### src/rtl/eth_axis_frame_gen.sv
// eth_axis_frame_gen: AXI4-Stream Ethernet frame source for MAC/PCS transmit
// bring-up, loopback and latency tests. Builds frames from a latched
// dst/src/ethertype header plus generated payload, 8 bytes per beat, and
// never drops tvalid inside a frame.
// Optional feature macro: ETH_FRAME_GEN_PRBS_EN selects PRBS31 payload
// instead of the default incrementing payload.
module eth_axis_frame_gen #(
  parameter int MAX_FRAME_BYTES = 1514,
  parameter int IFG_CYCLES      = 2
) (
  input  logic        i_clk,
  input  logic        i_reset_n,
  input  logic        i_start,
  input  logic        i_stop,
  input  logic [10:0] i_frame_len,
  input  logic [15:0] i_frame_count,
  input  logic [47:0] i_dst_mac,
  input  logic [47:0] i_src_mac,
  input  logic [15:0] i_ethertype,
  output logic [63:0] m00_axis_tdata,
  output logic [7:0]  m00_axis_tkeep,
  output logic        m00_axis_tvalid,
  input  logic        m00_axis_tready,
  output logic        m00_axis_tlast,
  output logic        o_busy,
  output logic [31:0] o_frames_sent
);

  typedef enum logic [1:0] {ST_IDLE, ST_SEND, ST_GAP} state_t;

  localparam logic [10:0] MIN_LEN = 11'd60;
  localparam logic [10:0] MAX_LEN = 11'(MAX_FRAME_BYTES);
  localparam int          GAP_W   = (IFG_CYCLES > 1) ? $clog2(IFG_CYCLES) : 1;

  // Clamp a requested length into the legal Ethernet range.
  function automatic logic [10:0] clamp_len(input logic [10:0] len);
    logic [10:0] r;
    r = len;
    if (len < MIN_LEN) r = MIN_LEN;
    else if (len > MAX_LEN) r = MAX_LEN;
    return r;
  endfunction

  // ceil(len/8)
  function automatic logic [8:0] beat_count(input logic [10:0] len);
    logic [11:0] sum;
    sum = {1'b0, len} + 12'd7;
    return sum[11:3];
  endfunction

  // Returns {tkeep, tdata} of one beat: header bytes, then incrementing
  // payload; bytes past the frame end are zero with their keep bit clear.
  function automatic logic [71:0] build_beat(input logic [111:0] hdr,
                                             input logic [10:0]  len,
                                             input logic [7:0]   seq,
                                             input logic [8:0]   beat);
    logic [63:0] data;
    logic [7:0]  keep;
    int          kk;
    data = '0;
    keep = '0;
    for (int j = 0; j < 8; j++) begin
      kk = int'(beat) * 8 + j;
      if (kk < int'(len)) begin
        keep[j] = 1'b1;
        if (kk < 14) data[8*j +: 8] = hdr[111 - 8*kk -: 8];
        else         data[8*j +: 8] = 8'(kk - 14) + seq;
      end
    end
    return {keep, data};
  endfunction

`ifdef ETH_FRAME_GEN_PRBS_EN
  localparam logic [30:0] PRBS_SEED = 31'h7FFF_FFFF;

  // PRBS31 (x^31 + x^28 + 1): state after 64 steps.
  function automatic logic [30:0] prbs_adv(input logic [30:0] s);
    logic [30:0] st;
    st = s;
    for (int i = 0; i < 64; i++) st = {st[29:0], st[30] ^ st[27]};
    return st;
  endfunction

  // PRBS31: the 64 output bits generated from state s, first bit in [0].
  function automatic logic [63:0] prbs_word(input logic [30:0] s);
    logic [30:0] st;
    logic [63:0] w;
    st = s;
    w  = '0;
    for (int i = 0; i < 64; i++) begin
      w[i] = st[30] ^ st[27];
      st   = {st[29:0], w[i]};
    end
    return w;
  endfunction

  // Replace payload bytes of beats 1.. with the PRBS word.
  function automatic logic [63:0] prbs_overlay(input logic [63:0] data,
                                               input logic [7:0]  keep,
                                               input logic [8:0]  beat,
                                               input logic [63:0] word);
    logic [63:0] d;
    d = data;
    if (beat != 9'd0) begin
      for (int j = 0; j < 8; j++) begin
        if (keep[j] && (int'(beat) * 8 + j >= 14)) d[8*j +: 8] = word[8*j +: 8];
      end
    end
    return d;
  endfunction
`endif

  state_t             state_q, state_d;
  logic [111:0]       hdr_q, hdr_in, hdr_sel;
  logic [10:0]        len_q, len_in, len_sel;
  logic [15:0]        count_q, seq_q, seq_d;
  logic [8:0]         beat_q, beat_d;
  logic [GAP_W-1:0]   gap_q, gap_d;
  logic               stop_pend_q, stop_pend_d;
  logic               vld_d, load, use_in, sent_inc;
  logic               hs, burst_end, stop_now;
  logic [63:0]        beat_data, beat_raw;
  logic [7:0]         beat_keep;
  logic               beat_last;
  logic [63:0]        tdata_q;
  logic [7:0]         tkeep_q;
  logic               tvalid_q, tlast_q, busy_q;
  logic [31:0]        sent_q;

  assign hdr_in  = {i_dst_mac, i_src_mac, i_ethertype};
  assign len_in  = clamp_len(i_frame_len);
  assign hdr_sel = use_in ? hdr_in : hdr_q;
  assign len_sel = use_in ? len_in : len_q;

  // Next-state, beat sequencing and stop handling.
  always_comb begin
    state_d   = state_q;
    beat_d    = beat_q;
    seq_d     = seq_q;
    gap_d     = gap_q;
    vld_d     = tvalid_q;
    load      = 1'b0;
    use_in    = 1'b0;
    sent_inc  = 1'b0;
    hs        = tvalid_q & m00_axis_tready;
    burst_end = (count_q != 16'd0) && ((seq_q + 16'd1) == count_q);
    stop_now  = stop_pend_q | i_stop;
    case (state_q)
      ST_IDLE: begin
        if (i_start) begin
          state_d = ST_SEND;
          load    = 1'b1;
          use_in  = 1'b1;
          beat_d  = 9'd0;
          seq_d   = 16'd0;
          vld_d   = 1'b1;
        end
      end
      ST_SEND: begin
        if (hs) begin
          if (tlast_q) begin
            sent_inc = 1'b1;
            seq_d    = seq_q + 16'd1;
            if (stop_now || burst_end) begin
              state_d = ST_IDLE;
              vld_d   = 1'b0;
            end else if (IFG_CYCLES == 0) begin
              load   = 1'b1;
              beat_d = 9'd0;
            end else begin
              state_d = ST_GAP;
              gap_d   = '0;
              vld_d   = 1'b0;
            end
          end else begin
            load   = 1'b1;
            beat_d = beat_q + 9'd1;
          end
        end
      end
      ST_GAP: begin
        if (stop_now) begin
          state_d = ST_IDLE;
        end else if (int'(gap_q) == IFG_CYCLES - 1) begin
          state_d = ST_SEND;
          load    = 1'b1;
          beat_d  = 9'd0;
          vld_d   = 1'b1;
        end else begin
          gap_d = gap_q + GAP_W'(1);
        end
      end
      default: state_d = ST_IDLE;
    endcase
    if (state_d == ST_IDLE)                  stop_pend_d = 1'b0;
    else if (i_stop && state_q != ST_IDLE)   stop_pend_d = 1'b1;
    else                                     stop_pend_d = stop_pend_q;
  end

  // Content of the beat being loaded this cycle.
  always_comb begin
    {beat_keep, beat_raw} = build_beat(hdr_sel, len_sel, seq_d[7:0], beat_d);
    beat_last             = (beat_d == beat_count(len_sel) - 9'd1);
  end

`ifdef ETH_FRAME_GEN_PRBS_EN
  logic [30:0] lfsr_q, lfsr_base;

  // LFSR state for the loaded beat: seed at beat 0/1, then 64 bits per beat.
  always_comb begin
    if (beat_d == 9'd0)      lfsr_base = PRBS_SEED;
    else if (beat_d == 9'd1) lfsr_base = lfsr_q;
    else                     lfsr_base = prbs_adv(lfsr_q);
    beat_data = prbs_overlay(beat_raw, beat_keep, beat_d, prbs_word(lfsr_base));
  end

  // LFSR state tracks the beat currently on the bus.
  always_ff @(posedge i_clk) begin
    if (load) lfsr_q <= lfsr_base;
  end
`else
  assign beat_data = beat_raw;
`endif

  // Burst parameters captured on an accepted start.
  always_ff @(posedge i_clk) begin
    if (state_q == ST_IDLE && i_start) begin
      hdr_q <= hdr_in;
      len_q <= len_in;
    end
  end

  // Control state and registered AXIS outputs.
  always_ff @(posedge i_clk or negedge i_reset_n) begin
    if (!i_reset_n) begin
      state_q     <= ST_IDLE;
      count_q     <= '0;
      seq_q       <= '0;
      beat_q      <= '0;
      gap_q       <= '0;
      stop_pend_q <= 1'b0;
      tvalid_q    <= 1'b0;
      tdata_q     <= '0;
      tkeep_q     <= '0;
      tlast_q     <= 1'b0;
      busy_q      <= 1'b0;
      sent_q      <= '0;
    end else begin
      state_q     <= state_d;
      seq_q       <= seq_d;
      beat_q      <= beat_d;
      gap_q       <= gap_d;
      stop_pend_q <= stop_pend_d;
      tvalid_q    <= vld_d;
      busy_q      <= (state_d != ST_IDLE);
      if (state_q == ST_IDLE && i_start) count_q <= i_frame_count;
      if (sent_inc) sent_q <= sent_q + 32'd1;
      if (load) begin
        tdata_q <= beat_data;
        tkeep_q <= beat_keep;
        tlast_q <= beat_last;
      end else if (!vld_d) begin
        tdata_q <= '0;
        tkeep_q <= '0;
        tlast_q <= 1'b0;
      end
    end
  end

  assign m00_axis_tdata  = tdata_q;
  assign m00_axis_tkeep  = tkeep_q;
  assign m00_axis_tvalid = tvalid_q;
  assign m00_axis_tlast  = tlast_q;
  assign o_busy          = busy_q;
  assign o_frames_sent   = sent_q;

endmodule

### config.mk
export PLATFORM = asap7
export DESIGN_NAME = eth_axis_frame_gen
export DESIGN_NICKNAME = d
export VERILOG_FILES = /design/src/rtl/eth_axis_frame_gen.sv
export SDC_FILE = /design/constraint.sdc
export NUM_CORES = 1
export LEC_CHECK = 0
export ABC_AREA = 1
export BUFFER_PORTS_ARGS = -buffer_cell BUFx2_ASAP7_75t_R
export CAP_MARGIN = 20
export CORE_ASPECT_RATIO = 0.6
export CORE_UTILIZATION = 60
export CORNER = TC
export CTS_BUF_LIST = BUFx16f_ASAP7_75t_R
export DETAILED_ROUTE_END_ITERATION = 8
export PLACE_DENSITY = 0.84
export RECOVER_POWER = 25
export SYNTH_ARGS = -nofsm -noshare
export SYNTH_HDL_FRONTEND = slang
export SYNTH_SLANG_ARGS = --single-unit
### constraint.sdc
# times in ps, capacitances in fF
create_clock -name i_clk -period 1580 [get_ports i_clk]
set_clock_uncertainty 10 [all_clocks]
set_input_delay 79 -clock i_clk [delete_from_list [all_inputs] [get_ports i_clk]]
set_output_delay 79 -clock i_clk [all_outputs]
set_load 5 [all_outputs]
# == After elaboration in Yosys (flattened, before gate mapping) ==
# Index checks and enable logic that the tools add are counted.
# word_totals
reg_bits,275
n_memories,0
rom_bits,0
mem_bits_rw,0
latch_bits,0
in_bits,144
# op_classes
n_bitwise,2
addsub,37
shifts,8
n_lt_le_gt_ge,18
eq_ne,10
n_div,0
n_mux,75
multipliers,0
reduce_logical,14
# op_table
operator,count
119-bit by 17-bit indexed part select with 8-bit output,7
8-bit 2-to-1 mux,18
64-bit 2-to-1 mux,2
119-bit by 16-bit indexed part select with 8-bit output,1
7-bit by 16-bit subtractor with 17-bit output (first input constant),7
112-bit 2-to-1 mux,1
13-bit by 11-bit less-than comparator with 1-bit output,7
13-bit by 4-bit less-than comparator with 1-bit output (second input constant),7
8-bit adder,8
8-bit by 4-bit subtractor with 8-bit output (second input constant),8
12-bit by 3-bit adder with 13-bit output (second input constant),4
16-bit 2-to-1 mux,3
9-bit 2-to-1 mux,5
11-bit 2-to-1 mux,3
32-bit by 1-bit adder with 32-bit output (second input constant),1
16-bit one-hot mux with 2 select lines,1
1-bit 2-to-1 mux,31
9-bit one-hot mux with 3 select lines,1
12-bit by 2-bit adder with 13-bit output (second input constant),2
16-bit by 1-bit adder with 16-bit output (second input constant),1
16-bit equality test,1
16-bit nonzero test,1
7-bit by 15-bit subtractor with 16-bit output (first input constant),1
12-bit by 1-bit adder with 13-bit output (second input constant),1
other kinds (25),42

# == Longest topological paths before layout ==
# Gate-level depths: netlist of the first run.
# logic_depth
word_depth,10
ltp_mapped,19
depth_no_buf,18

# == Least setup slack after synthesis of the first run ==
# OpenSTA, ideal clock, no wires.
# synth_path
kind,flip-flop to flip-flop
startpoint,reg state_q[0]
endpoint,reg tdata_q[31] (netlist: m00_axis_tdata[31])
arrival_time_ps,496.8
n_path_buf,0
slack_ps,1047.1
setup_ps,26.1
stages_incl_launch_ff,18
required_time_ps,1543.9
path_cell_list,DFFASRHQNx1 > NAND2x1 > AOI21x1 > INVx2 > NAND2x1 > OAI21x1 > INVx2 > NAND2x2 > NAND2x2 > INVx1 > NAND2x1 > FAx1 > INVx1 > OA21x2 > OAI21x1 > XOR2x1 > AOI21x1 > OAI21x1
# synth_via
elab_chain_len,8
word_cells_on_any_way,21
classes_between,4 x add/sub; 2 x order compare; 3 x eq/ne; 1 x shift; 10 x mux; 1 x reduce/logical
# synth_lines
item,line,text
start: declaration,113,"state_t state_q, state_d;"
start signal: assignment,249,state_q <= state_d;
"2-bit equality test, or another cell as far along",148,case (state_q)
9-bit one-hot mux with 3 select lines,148,
12-bit by 2-bit adder with 13-bit output,63,kk = int'(beat) * 8 + j;
7-bit by 16-bit subtractor with 17-bit output or 8-bit by 4-bit subtractor with 8-bit output (tied branches),"66, 67",
119-bit by 17-bit indexed part select with 8-bit output or 8-bit adder (tied branches),"66, 67",
8-bit 2-to-1 mux,66,if (kk < 14) data[8*j +: 8] = hdr[111 - 8*kk -: 8];
8-bit 2-to-1 mux,64,if (kk < int'(len)) begin
64-bit 2-to-1 mux,258,if (load) begin
end signal: assignment,259,tdata_q <= beat_data;
end: declaration,125,logic [63:0] tdata_q;
# Several ways; a longest one is shown, not always the timed one.
# A chain may end at the register's enable or synchronous reset.

# == Final worst setup path of the first run ==
# layout_path
startpoint,reg state_q[0]
endpoint,reg tdata_q[37] (netlist: m00_axis_tdata[37])
# layout_via
elab_chain_len,8
word_cells_on_any_way,21
classes_between,4 x add/sub; 2 x order compare; 3 x eq/ne; 1 x shift; 10 x mux; 1 x reduce/logical
# layout_lines
item,line
"2-bit equality test, or another cell as far along",148
9-bit one-hot mux with 3 select lines,148
12-bit by 3-bit adder with 13-bit output,63
7-bit by 16-bit subtractor with 17-bit output or 8-bit by 4-bit subtractor with 8-bit output (tied branches),"66, 67"
119-bit by 17-bit indexed part select with 8-bit output or 8-bit adder (tied branches),"66, 67"
8-bit 2-to-1 mux,66
8-bit 2-to-1 mux,64
64-bit 2-to-1 mux,258
# Several ways; a longest one is shown, not always the timed one.

==> results of run 1 <==
-- power by group --
group          total (mW)  internal (mW)  switching, mW
logic               0.817          0.335          0.481
clock network       0.147         0.0728         0.0741
registers           0.381          0.327         0.0537
total                1.34          0.736          0.609
-- flip-flops by register name, summed over array words and instances (netlist names) --
register         flops
m00_axis_tdata      64
m00_axis_tkeep       8
gap_q                1
seq_q               16
m00_axis_tlast       1
hdr_q              112
count_q             16
state_q              2
stop_pend_q          1
o_frames_sent       32
len_q               11
beat_q               9
o_busy               1
m00_axis_tvalid      1
-- worst max-delay path, stage by stage, from the launching register on --
cell,delay [ps]
DFFASRHQNx1,81
AND3x1,139
INVx2,139
AND2x2,60
AOI21x1,41
NOR2x1,33
INVx1,20
NAND2x1,15
OR3x2,45
NOR2x2,22
AO21x1,75
OAI22x1,31
-- synth_stat cells, types with 12 or more instances --
library cell,instances,share of area
AND2x2,83,0.030
AND3x1,21,0.0077
AO21x1,230,0.084
AOI21x1,65,0.032
BUFx2,66,0.020
DFFASRHQNx1,152,0.24
DFFHQNx1,123,0.15
INVx1,258,0.047
INVx2,22,0.0054
NAND2x1,164,0.060
NAND2x2,15,0.0091
NAND3x1,27,0.018
NOR2x1,225,0.082
NOR3x1,22,0.015
OA21x2,45,0.019
OAI21x1,119,0.058
OAI22x1,41,0.025
OR3x1,12,0.0044
XOR2x2,74,0.050
-- worst min-delay path by stage --
stage / startpoint / slack, ps / endpoint
CTS: i_ethertype[1] / 15 / hdr_q[1]$_DFFE_PP_
global route: i_src_mac[21] / 15 / hdr_q[37]$_DFFE_PP_
floorplan: gap_q$_DFFE_PN0P_ / 45 / gap_q$_DFFE_PN0P_
detailed placement: gap_q$_DFFE_PN0P_ / 47 / gap_q$_DFFE_PN0P_
finish: i_src_mac[14] / 18 / hdr_q[30]$_DFFE_PP_
global placement: gap_q$_DFFE_PN0P_ / 46 / gap_q$_DFFE_PN0P_
-- area by class of cell --
class                   count  area, um2
clock inverters             9      0.948
multi-input cells        1204        127
clock buffers              16       5.13
inverters                 282       12.8
repair buffers            259       19.1
flip-flops and latches    275       93.5
well taps                 143       4.17
tie cells                 152       6.65
fillers                  2032        127
-- per-stage QoR --
stage          std cells  hold WS (ps)   util  setup WS, ps  power [mW]
3_3_place_gp        2315          45.8  0.663           884        1.18
6_report            2340          18.2  0.679           827        1.34
2_1_floorplan       1995          44.8      -          1047        1.08
4_1_cts             2340          14.8  0.679           854        1.34
3_5_place_dp        2315          47.2  0.663           864        1.19
5_1_grt             2340          14.7  0.679           801        1.39
-- kinds of logic (layout without fill, tap and decap cells) --
group / after synthesis / count (layout) / share of synthesized area
adder cells (fa/ha/maj): 6 / 6 / 0.00451
AO/OA/AOI/OAI: 522 / 522 / 0.230
buffers and inverters: 364 / 566 / 0.0801
AND/OR/NAND/NOR: 592 / 592 / 0.238
XOR/XNOR: 84 / 84 / 0.0564
flip-flops: 275 / 275 / 0.390
other: 1 / 152 / 0.000183
-- per-layer routing --
layer | global-route usage | part of all wire | vias to the layer above
M1 | - | - | 6391
M4 | 0.0590 | 0.17 | 225
M2 | 0.340 | 0.36 | 9284
M6 | 0 | 0 | 0
M3 | 0.240 | 0.43 | 1373
M7 | 0 | 0 | -
M5 | 0.0248 | 0.034 | 2
==> flow_summary.html, run 1 <==
<table>
<tr><th>Metric</th><th>Value</th></tr>
<tr><th colspan="2">Drt</th></tr>
<tr><td>DRT antenna net count</td><td>0</td></tr>
<tr><td>Routed M3 length</td><td>between 2 and 2.5 mm</td></tr>
<tr><td>Detailed Routing Iterations Pass 1</td><td>4</td></tr>
<tr><td>DRT iter0 DRCs</td><td>between 300 and 400</td></tr>
<tr><td>Mean routed wirelength per cell</td><td>2.35 um</td></tr>
<tr><td>M2 Routed Length</td><td>just under 2 mm</td></tr>
<tr><td>Final routed wirelength across all metal layers</td><td>5.49 mm</td></tr>
<tr><td>Via count</td><td>around 17,000</td></tr>
<tr><td>DR WL M4</td><td>936 um</td></tr>
<tr><td>Vias per inst</td><td>7.38</td></tr>
<tr><td>Detailed-route DRC error count</td><td>0</td></tr>
<tr><th colspan="2">Setup path</th></tr>
<tr><td>Setup slack of the most critical reg-to-reg path</td><td>827 ps</td></tr>
<tr><td>Largest fanout on the critical path</td><td>46</td></tr>
<tr><td>Critical Path Sink</td><td>m00_axis_tdata[37]$_DFFE_PN0P_</td></tr>
<tr><td>Depth of the most critical reg-to-reg path</td><td>11</td></tr>
<tr><td>Path type of the worst setup path</td><td>flip-flop to flip-flop</td></tr>
<tr><td>Crit start category</td><td>flip-flop</td></tr>
<tr><td>Required time reported for the critical path endpoint</td><td>1630 ps</td></tr>
<tr><td>Crit Reg-Reg Startpoint</td><td>state_q[0]$_DFF_PN0_</td></tr>
<tr><td>Terminus of the critical flop-to-flop path</td><td>m00_axis_tdata[37]$_DFFE_PN0P_</td></tr>
<tr><td>Critical path origin</td><td>state_q[0]$_DFF_PN0_</td></tr>
<tr><td>Data arrival time of the worst path</td><td>803 ps</td></tr>
<tr><td>Critical path capture point type</td><td>flip-flop</td></tr>
<tr><th colspan="2">STA</th></tr>
<tr><td>Final count of negative-setup-slack endpoints</td><td>0</td></tr>
<tr><td>Final Cycle Share</td><td>0.476</td></tr>
<tr><td>Final hold violation count</td><td>0</td></tr>
<tr><td>Upper clock frequency limit</td><td>between 1000 and 1500 MHz</td></tr>
<tr><td>Tightest Pin Transition</td><td>398 ps</td></tr>
<tr><td>Pins Over Slew Limit</td><td>155</td></tr>
<tr><td>Worst slew margin</td><td>-0.245</td></tr>
<tr><td>Final sum of negative setup slack</td><td>0 ps</td></tr>
<tr><td>Clock period minus final worst setup slack</td><td>between 700 and 800 ps</td></tr>
<tr><td>Unrepaired setup endpoints after global routing</td><td>no</td></tr>
<tr><th colspan="2">Place</th></tr>
<tr><td>Quantity of I/O buffers inserted on ports</td><td>250</td></tr>
<tr><td>Final weighted congestion in routability-driven placement</td><td>slightly above 0.6</td></tr>
<tr><td>Cell area after placement</td><td>~260 um2</td></tr>
<tr><td>Post-DP HPWL</td><td>4.31 mm</td></tr>
<tr><th colspan="2">Min path</th></tr>
<tr><td>Type of the worst min-delay path</td><td>primary input to flip-flop</td></tr>
<tr><td>Depth of the worst hold-timing path</td><td>2</td></tr>
<tr><th colspan="2">Clocking</th></tr>
<tr><td>Number of sinks on the clock net</td><td>275</td></tr>
<tr><td>CTS tree</td><td>built</td></tr>
<tr><td>H-tree depth</td><td>1</td></tr>
<tr><td>Clock latency reported for the late side of the worst-skew pair</td><td>71 ps</td></tr>
<tr><td>CTS clock-pin slew for the worst setup and hold paths</td><td>19 ps</td></tr>
<tr><td>Post-cts resize count</td><td>0</td></tr>
<tr><td>Number of buffers inserted by hold repair at cts</td><td>0</td></tr>
<tr><td>Maximum clock path buffer count</td><td>3</td></tr>
<tr><td>Number of buffers inserted during clock tree synthesis</td><td>15</td></tr>
<tr><td>Setup fix buffers added after clock tree synthesis</td><td>0</td></tr>
<tr><td>Root buffer selected by CTS</td><td>BUFx16f</td></tr>
<tr><th colspan="2">Floorplanning</th></tr>
<tr><td>Width of the die</td><td>27.8 um</td></tr>
<tr><td>Number of ports placed on the die boundary</td><td>approximately 250</td></tr>
<tr><td>Placement Rows</td><td>57</td></tr>
<tr><td>Die height</td><td>17.5 um</td></tr>
<tr><td>Area inside the core boundary</td><td>396 um2</td></tr>
<tr><td>Total Die Area</td><td>486 um2</td></tr>
<tr><td>Initial core utilization</td><td>0.604</td></tr>
<tr><th colspan="2">Yosys</th></tr>
<tr><td>Synth Instances</td><td>1,844</td></tr>
<tr><td>Mapped Area</td><td>239 um2</td></tr>
<tr><td>Fraction of the yosys area taken by sequential cells</td><td>0.390</td></tr>
<tr><td>Most common flop cell mapped by yosys</td><td>DFFASRHQNx1</td></tr>
<tr><td>Count of different cell masters after synthesis</td><td>42</td></tr>
<tr><td>Asr flop ratio synth</td><td>0.553</td></tr>
<tr><td>Synth Register Bits</td><td>around 280</td></tr>
<tr><td>Syn Area/Cell</td><td>0.130 um2</td></tr>
<tr><td>Number of warnings issued by yosys</td><td>1</td></tr>
<tr><th colspan="2">Power and ir drop</th></tr>
<tr><td>Lkg Pwr</td><td>approximately 200 nW</td></tr>
<tr><td>Areal power density over the cells</td><td>5000 nW/um2</td></tr>
<tr><td>IR drop worst, VDD</td><td>approximately 0.0024 V</td></tr>
<tr><th colspan="2">Layout</th></tr>
<tr><td>Layout Area Growth over Synthesis</td><td>12.3%</td></tr>
<tr><td>Most common cell after layout, fill and taps aside</td><td>INVx1</td></tr>
<tr><td>Layout Cell Area excl Fill</td><td>269 um2</td></tr>
<tr><td>Fraction of final layout cells with drive strength greater than 1</td><td>0.253</td></tr>
<tr><td>Number of antenna diodes</td><td>0</td></tr>
<tr><td>Highest-count cells in the layout ignoring fill and taps</td><td>INVx1 (255), BUFx2 (251), AO21x1 (230)</td></tr>
<tr><td>Final #Nets</td><td>roughly 2,300</td></tr>
<tr><th colspan="2">Run status</th></tr>
<tr><td>Status</td><td>complete, but fails checks</td></tr>
<tr><td>Failing checks</td><td>slew limit</td></tr>
<tr><th colspan="2">GRT</th></tr>
<tr><td>Number of global-route vias before repair</td><td>15,575</td></tr>
<tr><td>Maximum number of pins on one net before global-route repair</td><td>119</td></tr>
<tr><td>Wire length of the first global-routing pass</td><td>approximately 8.4 mm</td></tr>
<tr><td>GRT Resource Usage Total</td><td>0.134</td></tr>
<tr><td>GRT overflow</td><td>0</td></tr>
<tr><th colspan="2">Flow run</th></tr>
<tr><td>MaxCap Viol Count</td><td>0</td></tr>
</table>
Note: power is estimated with default switching activity, not from simulation.
==> inputs of run 2 (changes only) <==
CORE_UTILIZATION = 59   (was 60)
PLACE_DENSITY = 0.83   (was 0.84)
clock period = 750 ps   (was 1580 ps; I/O delays follow)
==> flow_summary.html, run 2 (same netlist as run 1, synthesis figures left out) <==
<table>
<tr><th>Metric</th><th>Value</th></tr>
<tr><th colspan="2">Power and ir drop</th></tr>
<tr><td>Sw power</td><td>1.30 mW (+110%)</td></tr>
<tr><td>Gate power share</td><td>0.609 (+0.002)</td></tr>
<tr><td>Int Pwr</td><td>1.57 mW (+110%)</td></tr>
<tr><td>Areal power density over the cells</td><td>10,000 nW/um2 (+100%)</td></tr>
<tr><td>Sw frac</td><td>0.452 (-0.000457)</td></tr>
<tr><td>Seq pwr share</td><td>0.279 (-0.004)</td></tr>
<tr><td>Clk network pwr share</td><td>0.112 (+0.003)</td></tr>
<tr><td>IR drop worst, VDD</td><td>0.00559 V (+130%)</td></tr>
<tr><td>Lkg Pwr</td><td>220 nW (+8.5%)</td></tr>
<tr><th colspan="2">STA</th></tr>
<tr><td>Upper clock frequency limit</td><td>1560 MHz (+18%)</td></tr>
<tr><td>Clock period minus final worst setup slack</td><td>640 ps (-113 ps)</td></tr>
<tr><td>Worst slew margin</td><td>-0.349 (-0.104)</td></tr>
<tr><td>Final count of negative-setup-slack endpoints</td><td>0 (unchanged)</td></tr>
<tr><td>Unrepaired setup endpoints after global routing</td><td>no</td></tr>
<tr><td>Pins Over Slew Limit</td><td>151 (-2.6%)</td></tr>
<tr><td>Final hold violation count</td><td>0 (unchanged)</td></tr>
<tr><td>Final Cycle Share</td><td>0.853 (+0.377)</td></tr>
<tr><td>Tightest Pin Transition</td><td>432 ps (+33.2 ps)</td></tr>
<tr><td>Final sum of negative setup slack</td><td>0 ps (unchanged)</td></tr>
<tr><th colspan="2">Drt</th></tr>
<tr><td>Routed M3 length</td><td>2.62 mm (+10%)</td></tr>
<tr><td>Mean routed wirelength per cell</td><td>2.28 um (-3.0%)</td></tr>
<tr><td>Final routed wirelength across all metal layers</td><td>5.87 mm (+6.9%)</td></tr>
<tr><td>M2 Routed Length</td><td>2.08 mm (+4.8%)</td></tr>
<tr><td>DRT antenna net count</td><td>0 (unchanged)</td></tr>
<tr><td>Vias per inst</td><td>7.23 (-2.0%)</td></tr>
<tr><td>DR WL M4</td><td>928 um (-0.85%)</td></tr>
<tr><td>Via count</td><td>18,650 (+8.0%)</td></tr>
<tr><td>Detailed Routing Iterations Pass 1</td><td>4 (unchanged)</td></tr>
<tr><td>DRT iter0 DRCs</td><td>551 (+38%)</td></tr>
<tr><td>Detailed-route DRC error count</td><td>0 (unchanged)</td></tr>
<tr><th colspan="2">Clocking</th></tr>
<tr><td>Number of sinks on the clock net</td><td>275 (unchanged)</td></tr>
<tr><td>H-tree depth</td><td>1 (unchanged)</td></tr>
<tr><td>CTS clock-pin slew for the worst setup and hold paths</td><td>23 ps (+4 ps)</td></tr>
<tr><td>Number of buffers inserted by hold repair at cts</td><td>232 (+232)</td></tr>
<tr><td>Clock latency reported for the late side of the worst-skew pair</td><td>74 ps (+3 ps)</td></tr>
<tr><td>CTS tree</td><td>built</td></tr>
<tr><td>Maximum clock path buffer count</td><td>3 (unchanged)</td></tr>
<tr><td>Number of buffers inserted during clock tree synthesis</td><td>15 (unchanged)</td></tr>
<tr><td>Root buffer selected by CTS</td><td>BUFx16f</td></tr>
<tr><td>Setup fix buffers added after clock tree synthesis</td><td>0 (unchanged)</td></tr>
<tr><td>Post-cts resize count</td><td>0 (unchanged)</td></tr>
<tr><th colspan="2">Setup path</th></tr>
<tr><td>Required time reported for the critical path endpoint</td><td>784 ps (-846 ps)</td></tr>
<tr><td>Crit start category</td><td>flip-flop</td></tr>
<tr><td>Data arrival time of the worst path</td><td>674 ps (-129 ps)</td></tr>
<tr><td>Path type of the worst setup path</td><td>flip-flop to flip-flop</td></tr>
<tr><td>Critical path capture point type</td><td>flip-flop</td></tr>
<tr><td>Largest fanout on the critical path</td><td>21 (-54%)</td></tr>
<tr><th colspan="2">Floorplanning</th></tr>
<tr><td>Total Die Area</td><td>493 um2 (+1.5%)</td></tr>
<tr><td>Number of ports placed on the die boundary</td><td>251 (unchanged)</td></tr>
<tr><td>Die height</td><td>17.6 um (+0.75%)</td></tr>
<tr><td>Placement Rows</td><td>57 (unchanged)</td></tr>
<tr><td>Width of the die</td><td>28.0 um (+0.78%)</td></tr>
<tr><td>Area inside the core boundary</td><td>400 um2 (+0.84%)</td></tr>
<tr><td>Initial core utilization</td><td>0.599 (-0.00502)</td></tr>
<tr><th colspan="2">Flow run</th></tr>
<tr><td>MaxCap Viol Count</td><td>0 (unchanged)</td></tr>
<tr><th colspan="2">GRT</th></tr>
<tr><td>Wire length of the first global-routing pass</td><td>8.98 mm (+7.4%)</td></tr>
<tr><td>M4 usage in global routing</td><td>0.0503 (-0.00871)</td></tr>
<tr><td>Gr busiest metal</td><td>M2</td></tr>
<tr><td>Maximum number of pins on one net before global-route repair</td><td>81 (-32%)</td></tr>
<tr><td>M2 layer usage reported by global route</td><td>0.348 (+0.00810)</td></tr>
<tr><td>GRT overflow</td><td>0 (unchanged)</td></tr>
<tr><td>GRT Resource Usage Total</td><td>0.142 (+0.00712)</td></tr>
<tr><td>Number of global-route vias before repair</td><td>17,051 (+9.5%)</td></tr>
<tr><td>M3 Track Usage GR</td><td>0.268 (+0.0274)</td></tr>
<tr><th colspan="2">Place</th></tr>
<tr><td>Post-DP HPWL</td><td>4.36 mm (+1.1%)</td></tr>
<tr><td>Final weighted congestion in routability-driven placement</td><td>0.620 (+1.7%)</td></tr>
<tr><td>Quantity of I/O buffers inserted on ports</td><td>250 (unchanged)</td></tr>
<tr><td>Cell area after placement</td><td>263 um2 (+0.20%)</td></tr>
<tr><th colspan="2">Layout</th></tr>
<tr><td>Fraction of final layout cells with drive strength greater than 1</td><td>0.326 (+0.0729)</td></tr>
<tr><td>Highest-count cells in the layout ignoring fill and taps</td><td>BUFx2 (483), INVx1 (257), AO21x1 (230)</td></tr>
<tr><td>Layout Cell Area excl Fill</td><td>287 um2 (+6.6%)</td></tr>
<tr><td>Number of flip-flops in the largest register</td><td>112 (unchanged)</td></tr>
<tr><td>Layout Area Growth over Synthesis</td><td>19.8%</td></tr>
<tr><td>Number of antenna diodes</td><td>0 (unchanged)</td></tr>
<tr><td>Most common cell after layout, fill and taps aside</td><td>BUFx2</td></tr>
<tr><td>Register with the most flip-flops</td><td>hdr_q</td></tr>
<tr><td>Final #Nets</td><td>2,575 (+10%)</td></tr>
<tr><th colspan="2">Min path</th></tr>
<tr><td>Type of the worst min-delay path</td><td>primary input to flip-flop</td></tr>
<tr><th colspan="2">Run status</th></tr>
<tr><td>Status</td><td>complete, but fails checks</td></tr>
<tr><td>Failing checks</td><td>slew limit</td></tr>
</table>
==> run 2: cell count changes in the layout (fill, tap and decap cells not counted), sizes merged <==
cell | before | now
BUF | 275 | 514
==> run 2: worst max-delay path: stages (launching register included) <==
cell         delay [ps]
DFFASRHQNx1          77
INVx3                16
NOR2x2               30
INVx4                21
NOR2x2               49
NOR2x2               45
AOI22x1              35
NAND2x1              32
NAND2x2              46
INVx1                39
NAND2x1              32
FAx1                 33
INVx1                37
OA21x2               33
XOR2x2               28
OA21x2               25
OAI22x1              12
==> run 2: final timing paths <==
kind                                       from                             end  slack [ps]  depth (start not counted)
setup / recovery           state_q[1]$_DFF_PN0_  m00_axis_tdata[29]$_DFFE_PN0P_         110                         16
max in group asynchronous             i_reset_n  m00_axis_tdata[57]$_DFFE_PN0P_         402                          4
hold / removal                    i_dst_mac[38]            hdr_q[102]$_DFFE_PP_           3                          5
hold reg to reg               gap_q$_DFFE_PN0P_               gap_q$_DFFE_PN0P_          46                          1
min in group asynchronous             i_reset_n   o_frames_sent[11]$_DFFE_PN0P_          39                          3
setup reg to reg           state_q[1]$_DFF_PN0_  m00_axis_tdata[29]$_DFFE_PN0P_         110                         16
==> run 2: area by class of cell <==
class | count | area [um2]
clock buffers | 17 | 5.45
clock inverters | 9 | 0.977
fillers | 1852 | 113
inverters | 282 | 12.8
multi-input cells | 1204 | 127
flip-flops and latches | 275 | 93.5
well taps | 143 | 4.17
tie cells | 152 | 6.65
repair buffers | 497 | 36.5
==> run 2: metrics by stage <==
stage	setup slack, ps	util	hold slack, ps	power [mW]	std cells
final	110	0.717	3.14	2.88	2579
after global routing	90.6	0.717	1.57	2.96	2579
after CTS	124	0.718	0.373	2.85	2579
after detailed placement	132	0.659	47.0	2.52	2321
after global placement	142	0.659	46.3	2.50	2321
after floorplan	217	-	6.34	2.27	1995
==> run 2: power groups by stage <==
stage | clock network [mW] | registers [mW] | logic, mW
final | 0.323 | 0.802 | 1.75
after global routing | 0.334 | 0.810 | 1.82
after CTS | 0.322 | 0.801 | 1.73
after detailed placement | 0 | 0.813 | 1.70
after global placement | 0 | 0.811 | 1.68
after floorplan | 0 | 0.794 | 1.48
==> run 2: routing by layer <==
metal / up-vias / share of wire
M6: 0 / 0
M5: 4 / 0.040
M4: 243 / 0.16
M2: 9979 / 0.35
M1: 6867 / -
M7: - / 0
M3: 1557 / 0.45
